==> src/rtl/mem_pkg.sv <==
// mem_pkg: default sizes and pointer/count width helpers shared by the history buffer files
package mem_pkg;
    localparam int DEF_WIDTH = 35;
    localparam int DEF_DEPTH = 8;
    localparam int PTR_W = $clog2(DEF_DEPTH);
    localparam int CNT_W = $clog2(DEF_DEPTH + 1);
    function automatic int ptr_w(input int depth);
        return $clog2(depth);
    endfunction
    function automatic int cnt_w(input int depth);
        return $clog2(depth + 1);
    endfunction
endpackage

==> src/rtl/mem_history_buffer_if.sv <==
// mem_history_buffer_if: writer/reader bus of the history buffer.
//   master drives wren/din/rden/clr_ovf; slave (the buffer) drives dout/dout_valid/last/count/full/empty/ovf
interface mem_history_buffer_if
    import mem_pkg::*;
#(
    parameter int WIDTH = DEF_WIDTH,
    parameter int DEPTH = DEF_DEPTH
);
    logic                     wren;
    logic [WIDTH-1:0]         din;
    logic                     rden;
    logic                     clr_ovf;
    logic [WIDTH-1:0]         dout;
    logic                     dout_valid;
    logic [WIDTH-1:0]         last;
    logic [cnt_w(DEPTH)-1:0]  count;
    logic                     full;
    logic                     empty;
    logic                     ovf;
    modport master (
        output wren, din, rden, clr_ovf,
        input  dout, dout_valid, last, count, full, empty, ovf
    );
    modport slave (
        input  wren, din, rden, clr_ovf,
        output dout, dout_valid, last, count, full, empty, ovf
    );
endinterface

==> src/rtl/mem_history_ram.sv <==
// mem_history_ram: DEPTH x WIDTH register array with one synchronous write port and one registered read port.
//   clk/rst_n: clock and sync active-low reset (read register only; contents are not reset)
//   we/waddr/wdata: write port; re/raddr/rdata: registered read port
module mem_history_ram
    import mem_pkg::*;
#(
    parameter int WIDTH = DEF_WIDTH,
    parameter int DEPTH = DEF_DEPTH
) (
    input  logic                    clk,
    input  logic                    rst_n,
    input  logic                    we,
    input  logic [ptr_w(DEPTH)-1:0] waddr,
    input  logic [WIDTH-1:0]        wdata,
    input  logic                    re,
    input  logic [ptr_w(DEPTH)-1:0] raddr,
    output logic [WIDTH-1:0]        rdata
);
    logic [WIDTH-1:0] mem [DEPTH];
    always_ff @(posedge clk) begin
        if (we) mem[waddr] <= wdata;
    end
    // a read and a write to the same slot return the old word, which is what a full-buffer pop+write needs
    always_ff @(posedge clk) begin
        if (!rst_n) rdata <= '0;
        else if (re) rdata <= mem[raddr];
    end
endmodule

==> src/rtl/mem_history_buffer.sv <==
// mem_history_buffer: DEPTH-entry circular history of WIDTH-bit words with registered pop read-out.
//   clk/rst_n: clock and sync active-low reset
//   bus (slave): wren/din write, rden pop, clr_ovf clears sticky ovf; dout/dout_valid popped word,
//   last = most recent accepted write, count/full/empty occupancy, ovf sticky overflow
//   OVERWRITE=1 drops the oldest entry when full, OVERWRITE=0 drops the incoming word
module mem_history_buffer
    import mem_pkg::*;
#(
    parameter int WIDTH     = DEF_WIDTH,
    parameter int DEPTH     = DEF_DEPTH,
    parameter bit OVERWRITE = 1'b1
) (
    input logic clk,
    input logic rst_n,
    mem_history_buffer_if.slave bus
);
    localparam int AW = ptr_w(DEPTH);
    localparam int CW = cnt_w(DEPTH);
    logic [AW-1:0]    wr_ptr, rd_ptr;
    logic [CW-1:0]    count;
    logic [WIDTH-1:0] last;
    logic             dout_valid, ovf, pop, wr_ok, ovf_evt;
    assign bus.full       = count == CW'(DEPTH);
    assign bus.empty      = count == '0;
    assign bus.count      = count;
    assign bus.last       = last;
    assign bus.dout_valid = dout_valid;
    assign bus.ovf        = ovf;
    assign pop     = bus.rden && !bus.empty;
    assign wr_ok   = bus.wren && (!bus.full || pop || OVERWRITE);
    // a write hitting a full buffer without a same-edge pop, whether it overwrites or is dropped
    assign ovf_evt = bus.wren && bus.full && !pop;
    mem_history_ram #(.WIDTH(WIDTH), .DEPTH(DEPTH)) u_ram (
        .clk   (clk),
        .rst_n (rst_n),
        .we    (rst_n && wr_ok),
        .waddr (wr_ptr),
        .wdata (bus.din),
        .re    (pop),
        .raddr (rd_ptr),
        .rdata (bus.dout)
    );
    always_ff @(posedge clk) begin
        if (!rst_n) begin
            wr_ptr     <= '0;
            rd_ptr     <= '0;
            count      <= '0;
            last       <= '0;
            dout_valid <= 1'b0;
            ovf        <= 1'b0;
        end else begin
            if (wr_ok) begin
                wr_ptr <= wr_ptr + 1'b1;
                last   <= bus.din;
            end
            // overwriting a full buffer retires the oldest entry by moving the read side along
            if (pop || (wr_ok && ovf_evt)) rd_ptr <= rd_ptr + 1'b1;
            count      <= (wr_ok && !pop && !bus.full) ? count + 1'b1 :
                          (pop && !wr_ok)              ? count - 1'b1 : count;
            dout_valid <= pop;
            ovf        <= ovf_evt || (ovf && !bus.clr_ovf);
        end
    end
endmodule
==> src/flat_wrapper.sv <==
// flat-port wrapper written by rule: the top's interface ports become plain ports
module mem_history_buffer_flat import mem_pkg::*;
#(
    parameter int WIDTH     = DEF_WIDTH,
    parameter int DEPTH     = DEF_DEPTH,
    parameter bit OVERWRITE = 1'b1
)
  (clk, rst_n, bus_wren, bus_din, bus_rden, bus_clr_ovf, bus_dout, bus_dout_valid, bus_last, bus_count, bus_full, bus_empty, bus_ovf);
  mem_history_buffer_if #(.WIDTH(WIDTH), .DEPTH(DEPTH)) bus_i ();
  input logic clk;
  input logic rst_n;
  input wire logic [$bits(bus_i.wren)-1:0] bus_wren;
  input wire logic [$bits(bus_i.din)-1:0] bus_din;
  input wire logic [$bits(bus_i.rden)-1:0] bus_rden;
  input wire logic [$bits(bus_i.clr_ovf)-1:0] bus_clr_ovf;
  output wire logic [$bits(bus_i.dout)-1:0] bus_dout;
  output wire logic [$bits(bus_i.dout_valid)-1:0] bus_dout_valid;
  output wire logic [$bits(bus_i.last)-1:0] bus_last;
  output wire logic [$bits(bus_i.count)-1:0] bus_count;
  output wire logic [$bits(bus_i.full)-1:0] bus_full;
  output wire logic [$bits(bus_i.empty)-1:0] bus_empty;
  output wire logic [$bits(bus_i.ovf)-1:0] bus_ovf;
  assign bus_i.wren = bus_wren;
  assign bus_i.din = bus_din;
  assign bus_i.rden = bus_rden;
  assign bus_i.clr_ovf = bus_clr_ovf;
  assign bus_dout = bus_i.dout;
  assign bus_dout_valid = bus_i.dout_valid;
  assign bus_last = bus_i.last;
  assign bus_count = bus_i.count;
  assign bus_full = bus_i.full;
  assign bus_empty = bus_i.empty;
  assign bus_ovf = bus_i.ovf;
  mem_history_buffer #(.WIDTH(WIDTH), .DEPTH(DEPTH), .OVERWRITE(OVERWRITE)) u_core (.clk(clk), .rst_n(rst_n), .bus(bus_i));
endmodule
==> config.mk <==
export PLATFORM = ihp-sg13g2
export DESIGN_NAME = mem_history_buffer_flat
export DESIGN_NICKNAME = d
export VERILOG_FILES = /design/src/rtl/mem_pkg.sv /design/src/rtl/mem_history_buffer_if.sv /design/src/rtl/mem_history_ram.sv /design/src/rtl/mem_history_buffer.sv /design/src/flat_wrapper.sv
export SDC_FILE = /design/constraint.sdc
export NUM_CORES = 1
export LEC_CHECK = 0
export ABC_AREA = 1
export BUFFER_PORTS_ARGS = -buffer_cell sg13g2_buf_2
export CAP_MARGIN = 30
export CORE_UTILIZATION = 55
export CTS_CLUSTER_SIZE = 7
export DETAILED_ROUTE_END_ITERATION = 7
export GPL_TIMING_DRIVEN = 0
export PLACE_DENSITY = 0.77
export SLEW_MARGIN = 20
export SYNTH_ARGS = -nofsm -noshare
export SYNTH_HDL_FRONTEND = slang
export SYNTH_SLANG_ARGS = --single-unit
==> constraint.sdc <==
create_clock -name clk -period 2.7 [get_ports clk]
set_input_delay 0.27 -clock clk [delete_from_list [all_inputs] [get_ports clk]]
set_output_delay 0.27 -clock clk [all_outputs]
set_load 0.01 [all_outputs]
Word level (Yosys, flattened, before mapping) --
Memory sizes are Yosys's and may differ from the RTL's. A register that Yosys moved wholly into a read port is not among the register bits. Cells that the tools add are included.
Storage, ports and cells: flip-flop bits (word level) 47, latch bits 0, memory bits (writable) 280, bits in read-only memories 0, input bits 40, output and inout bits 78, word-level logic and storage cells 35, memories 1
Operators by class: add/sub/neg operators 4, multipliers 0, div/mod/pow operators 0, order comparisons 0, equality and inequality tests 1, shift-type cells 0, mux-type cells 4, bitwise operators 0, reduce and logical (&&, ||, !) cells 19
Memory list:
- u_core.u_ram.mem | words 8, bits a word 35, rd ports 1, clocked after Yosys merged registers in 1, wr ports 1, RTL line mem_history_ram.sv:19 | logic [WIDTH-1:0] mem [DEPTH];
Operators with widths (count):
- 1-bit logical AND | 9
- 4-bit two-way mux | 2
- 3-bit by 1-bit adder with 3-bit output (second input constant) | 2
- 1-bit logical NOT | 6
- 4-bit by 1-bit adder with 4-bit output (second input constant) | 1
- 4-bit equality test (second input constant) | 1
- 4-bit logical NOT | 1
- 4-bit by 1-bit subtractor with 4-bit output (second input constant) | 1
- 1-bit logical OR | 2
- 1-bit two-way mux | 2
- 2-bit nonzero test | 1

Longest topological paths before layout --
Gate-level depths: netlist (run 1).
depth after elaboration 7, gate-level depth with buffers 12, depth with buffers taken out 12

Modules after synthesis --
A second synthesis (run 1) with hierarchy kept.
Second synthesis, totals: cell total of the unflattened synthesis 2110, area total of the unflattened synthesis 32757.2 um^2
Modules (own cells, without submodules):
- mem_history_ram | times used 1, cells an instance 1872, area each 28901.6 um^2, sequential area each 15431.5 um^2
- mem_history_buffer | times used 1, cells an instance 238, area each 3855.6 um^2, sequential area each 2302.5 um^2

Worst setup path after synthesis (run 1) --
No wires, ideal clock.
path type register to register, from register u_core.count[0] (netlist: u_core.bus.count[0]), to register u_core.count[2] (netlist: u_core.bus.count[2]), library setup time 0.124 ns, arrival time 0.937 ns, required time 2.576 ns, setup slack 1.639 ns, cell stages (with the launch flop) 12, buffers on the path 0, period minus slack after synthesis 1.061 ns, cell sequence dfrbpq_1 inv_4 nand3_1 nand2_2 inv_4 nor2_2 nand2_2 inv_1 nand2b_2 nand2_1 xnor2_1 a21oi_1
On the way: word-level cells in the longest chain between the ends 7, elaborated cells on any way between the ends 14, those cells by class add/sub: 2; eq/ne: 1; mux: 2; reduce/logical: 9
RTL lines:
- start, declared | RTL line mem_history_buffer.sv:20 | logic [CW-1:0] count;
- start signal, assigned | RTL line mem_history_buffer.sv:58 | count <= (wr_ok && !pop && !bus.full) ? count + 1'b1 :
- branches (longest 7 deep; another with 4-bit by 1-bit subtractor with 4-bit output)
Parallel ways; which one is timed is not known. The select of a mux whose other input is x is not followed. A chain may end at the register's enable or synchronous reset.

==> results of run 1 <==
==> state kept, by name (all words and copies together), names as in the netlist <==
signal	flops
u_core.bus.count	4
u_core.bus.dout_valid	1
u_core.rd_ptr	3
u_core.wr_ptr	3
u_core.bus.ovf	1
u_core.bus.last	35
u_core.u_ram.rdata	35
u_core.u_ram.mem	280
==> power by group <==
part	switching (mW)	total, mW	internal, mW
logic	1.49	2.31	0.815
clock network	1.63	4.86	3.24
registers	0.273	8.61	8.34
==> cells by family after synthesis <==
group / share of synthesized area, %
DFF: 60.5
AOI/OAI and AO/OA: 15.8
buffers and inverters: 4.83
and+or+nand+nor: 18.9
other: 0.0248
xor gates and xnor gates: 0.0495
==> worst max-delay path: stages, from the launching register on <==
cell,delay [ps]
dfrbpq_1,210
inv_1,60
buf_1,220
buf_2,180
buf_1,270
buf_2,200
buf_1,290
o21ai_1,100
o21ai_1,130
nand3_1,180
a21oi_1,90
==> placed cells by master, fill, tap and decap left out, drive strengths merged, types with 4 or more instances in the layout <==
cell type,instances
buf,474
nand2,384
dfrbpq,362
tiehi,362
o21ai,345
nand3,150
a21oi,127
nand2b,122
inv,59
nor2,25
a22oi,16
a221oi,11
nor3,4
==> layout make-up <==
cell class	count	area (um^2)
clock buffer	65	2750
sequential	362	17700
clock inverter	1	7.26
multi-input combinational	1187	10200
buffer	133	1080
timing repair buffer	276	2210
fill	2427	15300
inverter	58	332
tie	362	2630
==> per-stage QoR <==
| stage | hold WS [ps] | cells | power [mW] | cell area (um^2) | util (%) |
|---|---|---|---|---|---|
| 3_3_place_gp | 275 | 2218 | 10.7 | 33000 | 63.1 |
| 4_1_cts | 92.3 | 2444 | 15.7 | 36900 | 70.6 |
| 5_1_grt | 96.6 | 2444 | 16.2 | 36900 | 70.6 |
| 3_5_place_dp | 279 | 2378 | 10.9 | 34200 | 65.4 |
| 6_report | 119 | 2444 | 15.8 | 36900 | 70.6 |
| 2_1_floorplan | 266 | 2102 | 9.93 | 31900 | - |
==> worst paths after layout <==
kind | end | from | cells after the start
worst max-delay path | u_core.u_ram.rdata[33] | u_core.rd_ptr[1] | 10
worst min-delay path | u_core.bus.last[0] | bus_din[0] | 3
worst max register to register | u_core.u_ram.rdata[33] | u_core.rd_ptr[1] | 10
worst min register to register | u_core.u_ram.mem[5][10] | u_core.u_ram.mem[5][10] | 2
==> per-layer routing <==
layer / routed length, um / track usage [%] / share of wire (%)
Metal3: 34800 / 23.0 / 43
Metal4: 7710 / 1.99 / 9.5
Metal5: 643 / 0.192 / 0.79
Metal2: 38100 / 35.7 / 47
==> impl_metrics.toml, run 1 <==
[status]
status = "completed"

[detailed_routing]
first_pass_iters = 5
ant_nets = 0
drc = 0
wl_per_cell_um = 33.3
num_vias = 15000
wl_mm = 81.3
vias_per_cell = 6.15
drt-initial-drc-count = 1169

[synth]
synth_flop_cell = "dfrbpq_1"
syn_inst = 1741
synth-seq-cells = 362
ys_seq_area_share_pct = 60.5
synth_common_cells = "nand2_1 (380), dfrbpq_1 (362), o21ai_1 (345)"
synth.avg_cell_area_um2 = 16.8
synthDominantCellAreaShare_pct = 60.5
synthDistinctLibCells = 23
syn_area_um2 = 29300
yosysWarnings = 1
synth_area_leaders = "dfrbpq_1 (60%), o21ai_1 (11%), nand2_1 (9.4%), nand3_1 (4.6%), a21oi_1 (3.9%)"
yosysTopAreaCell = "dfrbpq_1"
yosysMostFrequentCell = "nand2_1"

[sta]
fin_tns_setup_ps = 0
rsz0062_at_grt = "false"
fin_crit_ps = 2060
drv_slew = 0
finClkSkew_ps = 7.88
maxSlewHeadroom_pct = 83.4
worst_slack_ps = 642
drv_fanout = 0
timing.fmax_ghz = 0.486
hold_viol_final = 0
tightest_slew_ps = 417
period_share_pct = 76.2
setup_viol = 0

[finish]
diodes = 0
area_growth_pct = 25.9
fin_nets = 2481
drive_gt1_share_pct = 10.7

[clock_network]
cts_resized = 0
cts_buffers = 61
clock_sinks = 362
cts_setup_buffers = 0
cts_root_buf = "buf_8"
ctsHoldBuffers = 0
h-tree-depth = 3
path_clk_slew_ps = 30
clk_path_buf_depth = 3
cts_tree = "built"
clock_latency_ps = 330

[hold_path]
hold_path.class = "in -> reg"

[global_routing]
grt_pass1_vias = 14500
grt_max_degree = 9
grt_pass1_wl_mm = 117
grt_use_total_pct = 14.9
antenna_found_initial = 0
gr-total-overflow = 0

[placement]
gp_congestion = 0.478
hpwlAfterDp_mm = 63.0
io_buffer_count = 116
pre_cts_ws_ps = 752

[run]
drv_cap = 0

[setup_path]
rrSetupSlack_ps = 640
cp.arrival_ps = 2260
required_ps = 2900
endpoint_kind = "flop"
critPathKind = "reg -> reg"
start_kind = "flop"
crit_fanout = 8

[power_and_ir_drop]
p_per_area_nw_per_um2 = 428
peakVddDrop_v = 0.0194
p_leak_nw = 1190

[floorplan]
rows = 60
core_um2 = 52300
num_tap_cells = 0
dieWidth_um = 266
ioPinCount = 118
dieArea_um2 = 70700
initial_core_util_pct = 56.1
die_h_um = 266
No activity file was read; power rests on OpenSTA's default activity.
==> run 2: changes to the inputs <==
clock period = 1.9 ns   (was 2.7 ns; I/O delays follow)
==> impl_metrics.toml, run 2 (synthesis gave the netlist of run 1 again) <==
[floorplan]
dieArea_um2 = 70700
num_tap_cells = 0
initial_core_util_pct = 56.1
die_h_um = 266
dieWidth_um = 266
rows = 60
core_um2 = 52300
ioPinCount = 118

[placement]
dpl.cell_count = 2378
gp_congestion = 0.478
hpwlAfterDp_mm = 63.0
place_area_um2 = 34200
io_buffer_count = 116
pre_cts_ws_ps = -48.1

[detailed_routing]
drc = 0
first_pass_iters = 4
ant_nets = 0
wl_per_cell_um = 33.3
drt-initial-drc-count = 1230
vias_per_cell = 6.21
num_vias = 15200
wl_mm = 81.4

[finish]
drive_gt1_share_pct = 11.1
n_fill_cell = 2424
final_cell_mix = "nand2_1 (380), dfrbpq_1 (362), tiehi (362)"
top_register = "u_core.u_ram.mem"
seqCellArea_um2 = 17700
final_common_cell = "nand2_1"
top_regs = "u_core.u_ram.mem x280, u_core.bus.last x35, u_core.u_ram.rdata x35"
diodes = 0
multiInputGateArea_um2 = 10200
fin_nets = 2481
area_growth_pct = 26.0
final_cells = 2444
largest_reg_flops = 280
final_area_um2 = 36900
postLayoutCoreUtil_pct = 70.7

[setup_path]
crit_fanout = 8
rrSetupSlack_ps = 90
critPathKind = "reg -> reg"
start_kind = "flop"
endpoint_kind = "flop"
required_ps = 2100
cp.arrival_ps = 2020

[global_routing]
antenna_found_initial = 0
grt_pass1_wl_mm = 117
grt_max_degree = 9
grt_pass1_vias = 14500
grt_use_total_pct = 14.9
gr-total-overflow = 0

[sta]
timing.fmax_ghz = 0.551
tightest_slew_ps = 390
hold_slack_ps = 37.6
hold_viol_final = 0
drv_slew = 0
drv_fanout = 0
fin_crit_ps = 1810
finClkSkew_ps = 8.14
period_share_pct = 95.5
fin_tns_setup_ps = 0
worst_slack_ps = 85.1
rsz0062_at_grt = "false"
setup_viol = 0
maxSlewHeadroom_pct = 84.4

[clock_network]
ctsHoldBuffers = 0
clk_path_buf_depth = 3
h-tree-depth = 3
path_clk_slew_ps = 30
clock_latency_ps = 340
clock_sinks = 362
cts_setup_buffers = 0
cts_buffers = 61
cts_tree = "built"
cts_root_buf = "buf_8"

[run]
drv_cap = 0

[status]
status = "completed"

[power_and_ir_drop]
power.total_mw = 22.5
peakVddDrop_v = 0.0277
p_leak_nw = 1190
p_per_area_nw_per_um2 = 608

[hold_path]
hold_path.class = "in -> reg"
run 2: changes by cell type in the layout (fill, tap and decap cells not counted):
| cell | delta |
|---|---|
| buf_1 | -9 |
| buf_2 | +9 |
run 2: path summary, 6_finish.rpt:
kind | start | to | cells after the start
setup / recovery | u_core.rd_ptr[1] | u_core.u_ram.rdata[33] | 10
hold / removal | bus_din[0] | u_core.bus.last[0] | 3
setup reg to reg | u_core.rd_ptr[1] | u_core.u_ram.rdata[33] | 10
hold reg to reg | u_core.u_ram.mem[5][10] | u_core.u_ram.mem[5][10] | 2
run 2: power by group:
| group | total (mW) | internal (mW) | switching (mW) |
|---|---|---|---|
| clock network | 6.92 | 4.60 | 2.32 |
| logic | 3.29 | 1.16 | 2.12 |
| registers | 12.2 | 11.9 | 0.390 |
| total | 22.5 | 17.6 | 4.84 |
run 2: final cells by class:
class                      instances  area share [%]
buffer                           133            2.93
clock buffer                      65            7.45
clock inverter                     1          0.0197
inverter                          58           0.899
multi-input combinational       1187            27.5
sequential                       362            48.0
tie                              362            7.11
timing repair buffer             276            6.04
run 2: worst max-delay path, stage by stage (launching register included):
cell      delay (ps)
dfrbpq_1         210
inv_1             60
buf_1            210
buf_2            180
buf_2            190
buf_2            160
buf_2            200
o21ai_1           80
o21ai_1          120
nand3_1          180
a21oi_1           90
run 2: repair_timing:
action                     CTS  global route
resized for setup            3             6
hold endpoints to repair     0             0
gates cloned                 0             0
setup endpoints to repair    5            22
pin swaps                    0             0
run 2: per-layer routing:
| metal | track usage, % | wire (um) | part of all wire (%) |
|---|---|---|---|
| Metal2 | 35.7 | 37700 | 46 |
| Metal3 | 23.0 | 35000 | 43 |
| Metal4 | 2.07 | 8100 | 9.9 |
| Metal5 | 0.187 | 573 | 0.70 |
==> run 3: changes to the inputs <==
clock period = 1.8 ns   (was 1.9 ns; I/O delays follow)
==> impl_metrics.toml, run 3 (synthesis gave the netlist of run 1 again) <==
[power_and_ir_drop]
p_per_area_nw_per_um2 = 642
peakVddDrop_v = 0.0291
p_leak_nw = 1190
power.total_mw = 23.7

[sta]
worst_slack_ps = 61.2
period_share_pct = 96.6
tightest_slew_ps = 391
finClkSkew_ps = 9.49
setup_viol = 0
timing.fmax_ghz = 0.575
drv_fanout = 0
maxSlewHeadroom_pct = 84.4
fin_crit_ps = 1740
hold_viol_final = 0
drv_slew = 0
rsz0062_at_grt = "false"

[placement]
pre_cts_ws_ps = -148
hpwlAfterDp_mm = 63.0
io_buffer_count = 116
gp_congestion = 0.478
dpl.cell_count = 2378

[floorplan]
ioPinCount = 118
core_um2 = 52300
initial_core_util_pct = 56.1
die_h_um = 266
dieArea_um2 = 70700
rows = 60
dieWidth_um = 266
num_tap_cells = 0

[clock_network]
path_clk_slew_ps = 30
ctsHoldBuffers = 0
clk_path_buf_depth = 3
clock_latency_ps = 330
cts_buffers = 61
clock_sinks = 362
cts_tree = "built"
h-tree-depth = 3
cts_root_buf = "buf_8"

[detailed_routing]
drc = 0
vias_per_cell = 6.17
wl_per_cell_um = 33.3
num_vias = 15100
ant_nets = 0
wl_mm = 81.4
drt-initial-drc-count = 1233
first_pass_iters = 5

[finish]
final_cells = 2444
area_growth_pct = 26.0
final_cell_mix = "nand2_1 (380), dfrbpq_1 (362), tiehi (362)"
drive_gt1_share_pct = 11.3
postLayoutCoreUtil_pct = 70.7
top_register = "u_core.u_ram.mem"
diodes = 0
top_regs = "u_core.u_ram.mem x280, u_core.bus.last x35, u_core.u_ram.rdata x35"
n_fill_cell = 2423
largest_reg_flops = 280
final_common_cell = "nand2_1"
fin_nets = 2481

[setup_path]
crit_fanout = 8
critPathKind = "reg -> reg"
start_kind = "flop"
cp.arrival_ps = 1940
required_ps = 2000
endpoint_kind = "flop"

[global_routing]
grt_pass1_wl_mm = 117
antenna_found_initial = 0
grt_use_total_pct = 14.9
gr-total-overflow = 0
grt_max_degree = 9
grt_pass1_vias = 14500

[status]
status = "completed"

[hold_path]
hold_path.class = "in -> reg"

[run]
drv_cap = 0
## run 3: path summary, 6_finish.rpt
check	slack [ps]	startpoint	end	cells past startpoint
max	60	u_core.rd_ptr[2]	u_core.u_ram.rdata[25]	10
min	30	bus_din[0]	u_core.bus.last[0]	3
max reg2reg	60	u_core.rd_ptr[2]	u_core.u_ram.rdata[25]	10
min reg2reg	280	u_core.u_ram.mem[5][10]	u_core.u_ram.mem[5][10]	2
## run 3: layer usage
layer	routed length (um)	GRT usage, %	share of wire (%)
Metal2	37800	35.7	46
Metal3	35000	23.0	43
Metal4	8060	2.07	9.9
Metal5	550	0.187	0.68
## run 3: worst max-delay path, cell delays in order (launching register included)
cell      delay [ps]
dfrbpq_1         160
buf_2             90
buf_1            180
inv_1             80
buf_2            180
buf_1            250
buf_2            250
a21oi_1           70
nand3_1           70
nand3_1          150
a21oi_1          100
## run 3: cell type report
class	instances	area [um^2]	area share, %
flip-flops and latches	362	17700	48.0
multi-input cells	1187	10200	27.5
clock buffers	65	2750	7.45
tie cells	362	2630	7.11
repair buffers	276	2240	6.06
plain buffers	133	1080	2.93
inverters	58	332	0.899
clock inverters	1	7.26	0.0196
## run 3: stage by stage
stage                     area [um^2]  TNS, ps  hold slack, ps
final                           36900        0            30.7
after global routing            36900        0            6.63
after CTS                       36900        0            2.26
after detailed placement        34200    -1370             279
after global placement          33000        0             275
after floorplan                 31900        0             266
## run 3: timing repair
| action | 4_1_cts | 5_1_grt |
|---|---|---|
| setup buffers | 0 | 0 |
| setup endpoints to repair | 23 | 17 |
| resized for setup | 7 | 6 |
| pin swaps | 0 | 0 |
## run 3: where the power goes
part,switching [mW],internal [mW]
combinational,2.24,1.23
sequential,0.411,12.5
clock,2.45,4.85
total,5.10,18.6
